### src/rtl/window_dispatcher.sv
// Raster sweep sequencer: issues one start per (x, y) window origin, waits for the
// accelerator's done, and aborts the sweep through a watchdog if done never arrives.
module window_dispatcher #(
  parameter logic [8:0]  XLAST = 9'd63,
  parameter logic [8:0]  YLAST = 9'd63,
  parameter logic [8:0]  STEP  = 9'd1,
  parameter logic [19:0] TMO   = 20'd1000000
) (
  input  logic        clk,
  input  logic        rst,
  input  logic        go,
  input  logic        done,
  output logic        start,
  output logic [8:0]  iX,
  output logic [8:0]  iY,
  output logic        busy,
  output logic        all_done,
  output logic        err,
  output logic [15:0] job_cnt,
  output logic [2:0]  dbg_state
);

  typedef enum logic [2:0] {
    S_IDLE    = 3'd0,
    S_ISSUE   = 3'd1,
    S_WAIT    = 3'd2,
    S_ADVANCE = 3'd3,
    S_FIN     = 3'd4
  } state_t;

  state_t      state_q, state_d;
  logic [8:0]  x_q, x_d, y_q, y_d;
  logic [19:0] wd_q, wd_d;
  logic [15:0] job_cnt_q, job_cnt_d;
  logic        err_q, err_d;
  logic        start_q, start_d;
  logic        busy_q, busy_d;
  logic        all_done_q, all_done_d;
  logic [9:0]  x_sum, y_sum;
  logic        x_over, y_over;

  // Sums are 10 bits wide so an origin near 511 cannot wrap before the compare.
  assign x_sum  = {1'b0, x_q} + {1'b0, STEP};
  assign y_sum  = {1'b0, y_q} + {1'b0, STEP};
  assign x_over = x_sum > {1'b0, XLAST};
  assign y_over = y_sum > {1'b0, YLAST};

  always_comb begin
    state_d    = state_q;
    x_d        = x_q;
    y_d        = y_q;
    wd_d       = wd_q;
    job_cnt_d  = job_cnt_q;
    err_d      = err_q;
    case (state_q)
      S_IDLE: begin
        if (go) begin
          state_d   = S_ISSUE;
          x_d       = 9'd0;
          y_d       = 9'd0;
          job_cnt_d = 16'd0;
          err_d     = 1'b0;
        end
      end
      S_ISSUE: begin
        state_d = S_WAIT;
        wd_d    = 20'd0;
      end
      S_WAIT: begin
        wd_d = wd_q + 20'd1;
        // A done arriving on the timeout cycle still counts as completion.
        if (done) begin
          state_d = S_ADVANCE;
        end else if (wd_q == TMO - 20'd1) begin
          state_d = S_FIN;
          err_d   = 1'b1;
        end
      end
      S_ADVANCE: begin
        if (job_cnt_q != 16'hFFFF) job_cnt_d = job_cnt_q + 16'd1;
        if (x_over && y_over) begin
          state_d = S_FIN;
        end else begin
          state_d = S_ISSUE;
          if (x_over) begin
            x_d = 9'd0;
            y_d = y_sum[8:0];
          end else begin
            x_d = x_sum[8:0];
          end
        end
      end
      S_FIN:   state_d = S_IDLE;
      default: state_d = S_IDLE;
    endcase
    // Outputs are registered from the next state so they line up with it.
    start_d    = (state_d == S_ISSUE);
    busy_d     = (state_d == S_ISSUE) || (state_d == S_WAIT) || (state_d == S_ADVANCE);
    all_done_d = (state_d == S_FIN);
  end

  always_ff @(posedge clk) begin
    if (rst) begin
      state_q    <= S_IDLE;
      x_q        <= 9'd0;
      y_q        <= 9'd0;
      wd_q       <= 20'd0;
      job_cnt_q  <= 16'd0;
      err_q      <= 1'b0;
      start_q    <= 1'b0;
      busy_q     <= 1'b0;
      all_done_q <= 1'b0;
    end else begin
      state_q    <= state_d;
      x_q        <= x_d;
      y_q        <= y_d;
      wd_q       <= wd_d;
      job_cnt_q  <= job_cnt_d;
      err_q      <= err_d;
      start_q    <= start_d;
      busy_q     <= busy_d;
      all_done_q <= all_done_d;
    end
  end

  assign start     = start_q;
  assign iX        = x_q;
  assign iY        = y_q;
  assign busy      = busy_q;
  assign all_done  = all_done_q;
  assign err       = err_q;
  assign job_cnt   = job_cnt_q;
  assign dbg_state = state_q;

endmodule

### config.mk
export PLATFORM = ihp-sg13g2
export DESIGN_NAME = window_dispatcher
export DESIGN_NICKNAME = d
export VERILOG_FILES = /design/src/rtl/window_dispatcher.sv
export SDC_FILE = /design/constraint.sdc
export NUM_CORES = 1
export LEC_CHECK = 0
export BUFFER_PORTS_ARGS = -buffer_cell sg13g2_buf_2
export CAP_MARGIN = 15
export CORE_MARGIN = 20
export CORE_UTILIZATION = 35
export DETAILED_ROUTE_END_ITERATION = 8
export GPL_TIMING_DRIVEN = 0
export SLEW_MARGIN = 20
export SYNTH_ARGS = -nofsm -noshare
export SYNTH_HDL_FRONTEND = slang
export SYNTH_SLANG_ARGS = --single-unit
### constraint.sdc
create_clock -name clk -period 1.86 [get_ports clk]
set_input_delay 0.093 -clock clk [delete_from_list [all_inputs] [get_ports clk]]
set_output_delay 0.093 -clock clk [all_outputs]
set_load 0.02 [all_outputs]
# Word level (Yosys, flattened, before mapping)
# Cells that the tools add are included.
# word_totals
in_bits	4
regBits	61
word_cells	61
# classes
eq_ne	15
reduce_logical	11
n_lt_le_gt_ge	2
n_addsub	4
n_mux	20
# op_table
operator	count
$mux W9	5
$pmux W20 S2	1
$pmux W9 S2	2
$mux W16	2
$pmux W16 S2	1
$add A20 B1 Y20 const B	1
$add A9 B1 Y10 const B	2
$eq A20 B20 Y1 const B	1
$gt A10 B6 Y1 const B	2
$add A16 B1 Y16 const B	1
$ne A16 B16 Y1 const B	1
$eq A3 B2 Y1 const B	4
$mux W3	4
$ne A2 B2 Y1 const B	6
$pmux W3 S4	1
$reduce_and A4 Y1	2
$eq A3 B1 Y1 const B	2
$reduce_and A3 Y1	2
$reduce_bool A2 Y1	3
$eq A3 B3 Y1 const B	1
$logic_not A3 Y1	1
$mux W1	3
$logic_or A1 B1 Y1	2
$pmux W1 S2	1
$logic_and A1 B1 Y1	1

# Depth between registers and ports, before layout
# logic_depth
depth_word	8
ltp_mapped	8
mapped_depth_nobuf	5

# Least setup slack after synthesis
# Ideal clock, no wire load.
# synth_path
path_kind	register -> register
start	register state_q[2], in the netlist dbg_state[2]
end	register x_q[4], in the netlist iX[4]
t_arrival_ps	1176
period_less_slack_ps	1298
path_stages_with_launch	9
t_required_ps	1738
path_slack_ps	562
n_path_buf	3
path_cell_list	dfrbpq_1 > buf_2 > nand3b_1 > buf_2 > or4_1 > buf_1 > nand2b_2 > nand4_1 > mux2_1
# synth_via
elab_chain_len	3
elab_cells_between_ends	7
cone_classes	eq/ne (3); mux (1); reduce/logical (3)
# synth_rtl
item	line_no	rtl
start, declared	31	state_t state_q, state_d;
start signal, assigned	114	state_q <= state_d;
$eq A3 B2 Y1 or $logic_not A3 Y1 (tied branches)	55	case (state_q)
$ne A2 B2 Y1 (no line) or $reduce_bool A2 Y1 (tied branches)	--	
$reduce_and A3 Y1 (no line)	--	
end signal, assigned	105	x_q <= 9'd0;
end signal, assigned	115	x_q <= x_d;
end, declared	32	logic [8:0] x_q, x_d, y_q, y_d;
# Parallel ways exist; a longest one is shown, timed or not.
# A chain may end at the register's enable or synchronous reset.

# Worst setup path after layout
# layout_path
start	register wd_q[0]
end	register wd_q[18]
# layout_via
elab_chain_len	2
# layout_rtl
item	line_no	rtl
start, declared	33	logic [19:0] wd_q, wd_d;
start signal, assigned	117	wd_q <= wd_d;
$add A20 B1 Y20	70	wd_d = wd_q + 20'd1;
$pmux W20 S2	55	
# Every way passes these cells.

==> results.sh <==
export IMPL_p_int_mw=2.38
export IMPL_avgSynthCellArea_um2=15.4
export IMPL_p_switching_mw=0.496
export IMPL_crit_path_cell_trace="nand3_1 > nor4_2 > buf_1 > and4_1 > nand2_1 > a22oi_1"
export IMPL_cp_depth=6
export IMPL_worstPathMaxFanout=8
export IMPL_fillers=944
export IMPL_crit_slowest_cell="nand3_1"
export IMPL_dp_cells=478
export IMPL_die_area_um2=27900
export IMPL_critPathTopFamily="simple AND/OR/NAND/NOR gates"
export IMPL_drtIter0Drc=133
export IMPL_startpoint_type="flop"
export IMPL_via_per_inst=5.74
export IMPL_grt_usage=0.0567
export IMPL_cts_buffer_depth=2
export IMPL_skew_ns=0.00302
export IMPL_cp_arrival_ns=1.67
export IMPL_cts_tree="done"
export IMPL_synth_seq_cells=57
export IMPL_power_mw=2.88
export IMPL_syn_inst=368
export IMPL_htree_levels=4
export IMPL_grt_max_degree=17
export IMPL_worst_pin_slew_ns=0.367
export IMPL_grt_antenna_before_repair=0
export IMPL_status="complete, but fails checks"
export IMPL_fp_row_count=32
export IMPL_grt_pass1_wl_um=18500
export IMPL_grtUsagemetal4=0.000160
export IMPL_crit_required_ns=2.06
export IMPL_nNetsFinal=502
export IMPL_syn_area_um2=5660
export IMPL_path_class="flop to flop"
export IMPL_start_util=0.369
export IMPL_power_density_nw_per_um2=412
export IMPL_core_region_area_um2=15300
export IMPL_switching_share=0.172
export IMPL_rsz0062_at_grt="no"
export IMPL_synth_cell_types=33
export IMPL_clock_power_share=0.362
export IMPL_synth_top_area_cell="dfrbpq_1"
export IMPL_use_metal3=0.0859
export IMPL_cts_buffers=17
export IMPL_grt_most_used_layer="Metal2"
export IMPL_use_metal2=0.148
export IMPL_post_route_drc_count=0
export IMPL_synth_simple_area_share=0.291
export IMPL_synthFlopType="dfrbpq_1"
export IMPL_synth_area_leaders="dfrbpq_1, a21oi_1, o21ai_1"
export IMPL_synth_compound_area_frac=0.138
export IMPL_power_frac_comb=0.052
export IMPL_seqPwrFrac=0.587
export IMPL_cts_root_buf="buf_4"
export IMPL_dr_pass1_iters=4
export IMPL_drive_above_1_share=0.127
export IMPL_ios=45
export IMPL_fin_crit_ns=1.47
export IMPL_hpwl_um=8810
export IMPL_yosysWarnings=1
export IMPL_layout_cells_non_filler=503
export IMPL_final_setup_tns_ns=0
export IMPL_wl_um=11400
export IMPL_peakVddDrop_uv=8010
export IMPL_first_global_vias=2880
export IMPL_violations="fanout limit"
export IMPL_slew_violations=0
export IMPL_io_buffers=40
export IMPL_p_leak_nw=548
export IMPL_antennaDiodeCount=0
export IMPL_critPathBufInv=1
export IMPL_dr_total_vias=2887
export IMPL_synth_comb_area_leader="simple AND/OR/NAND/NOR gates"
export IMPL_synth_area_mux_share=0.0128
export IMPL_gp_congestion=0.512
export IMPL_fin_crit_sh=0.791
export IMPL_area_delta_synth_final_pct=23.3
export IMPL_ant_nets=0
export IMPL_synthXorXnorAreaFrac=0.0205
export IMPL_cts_resized=0
export IMPL_reg2regPathDepth=6
export IMPL_ys_seq_area_frac=0.493
export IMPL_worstSkewPairLatency_ns=0.33
export IMPL_report_final_hold_viol_count=0
export IMPL_max_slew_margin=0.854
export IMPL_die_h_um=167
export IMPL_die_w_um=167
export IMPL_cts_sinks=57
export IMPL_worstHoldPathType="input pin to flop"
export IMPL_end_kind="flop"
export IMPL_min_delay_path_depth=4
export IMPL_setup_viol=0
export IMPL_layout_common_cells="dfrbpq_1, tiehi, buf_2"
export IMPL_gr_total_overflow=0
export IMPL_post_drt_wl_per_cell_um=22.7
export IMPL_cp_slowest_stage_delay_ns=0.30
export IMPL_synth_top_area_share=0.493
export IMPL_tap_cells=0
export IMPL_path_clk_slew_ns=0.03
export IMPL_maxCapViolCount=0
export IMPL_drv_fanout=1
export IMPL_fmax_mhz=680
export IMPL_cts_setup_buffers=0
export IMPL_hold_ws_ns=0.0610
## per-layer routing
metal / routed length [µm] / vias to the layer above
Metal2: 6470 / 1311
Metal1: - / 1536
Metal5: 0 / -
Metal4: 148 / 0
Metal3: 4810 / 40
## final timing paths
| path | start | slack (ns) | endpoint |
|---|---|---|---|
| min | go | 0.06 | busy |
| min reg2reg | iY[7] | 0.29 | iY[7] |
| max | wd_q[0] | 0.39 | wd_q[18] |
| max reg2reg | wd_q[0] | 0.39 | wd_q[18] |
## repair_timing
item / 4_1_cts / 5_1_grt
endpoints found under the hold margin: 1 / 0
hold buffers: 1 / 0
setup endpoints to repair: 0 / 0
## sequential cells by signal (all words and copies together), names as in the netlist
| name | flops |
|---|---|
| dbg_state | 3 |
| err | 1 |
| wd_q | 20 |
| busy | 1 |
| iY | 9 |
| job_cnt | 16 |
| start | 1 |
| iX | 6 |
## power groups by stage
stage | combinational, mW | sequential (mW) | clock, mW
6_report | 0.149 | 1.69 | 1.04
5_1_grt | 0.168 | 1.69 | 1.10
4_1_cts | 0.148 | 1.69 | 1.06
3_5_place_dp | 0.146 | 1.70 | 0
3_3_place_gp | 0.136 | 1.70 | 0
2_1_floorplan | 0.0947 | 1.71 | 0
## cells by family after synthesis
logic type	after synthesis
compound gates	82
buf+inv	36
simple gates	179
mux	4
flops	57
xor+xnor	8
other cells	2
## metrics by stage
step           instance area [µm²]   util  setup WS, ns
2_1_floorplan                 6080      -         0.562
3_3_place_gp                  6440  0.420         0.446
3_5_place_dp                  6530  0.426         0.399
4_1_cts                       6980  0.455         0.381
5_1_grt                       6980  0.455         0.259
6_report                      6980  0.455         0.388
## cell type report
class                   instances  area (µm²)  share of cell area
clock buffers                  17         392              0.0562
multi-input cells             273        2610               0.375
repair buffers                 53         466              0.0668
inverters                      18        98.0              0.0140
tie cells                      60         435              0.0624
plain buffers                  18         142              0.0203
clock inverters                 7        38.1             0.00546
flip-flops and latches         57        2790               0.400
## worst min-delay path, cell delays in order
cell and delay (ns):
buf_2 0.06, nor2_1 0.06, a21o_1 0.07, a21oi_1 0.07
## synth_stat cells (2+ instances only)
master,number
dfrbpq_1,57
nor2_1,38
a21oi_1,36
o21ai_1,33
nand2_1,26
nand3_1,23
inv_1,18
nor3_1,18
and2_1,16
buf_1,15
nand4_1,14
nand2b_1,9
a21o_1,7
xnor2_1,7
a22oi_1,6
nor2b_1,5
or2_1,5
and4_1,4
mux2_1,4
nand3b_1,4
nor4_1,4
and3_1,3
or3_1,3
or4_1,3
buf_2,2
(Power assumes the default switching activity.)
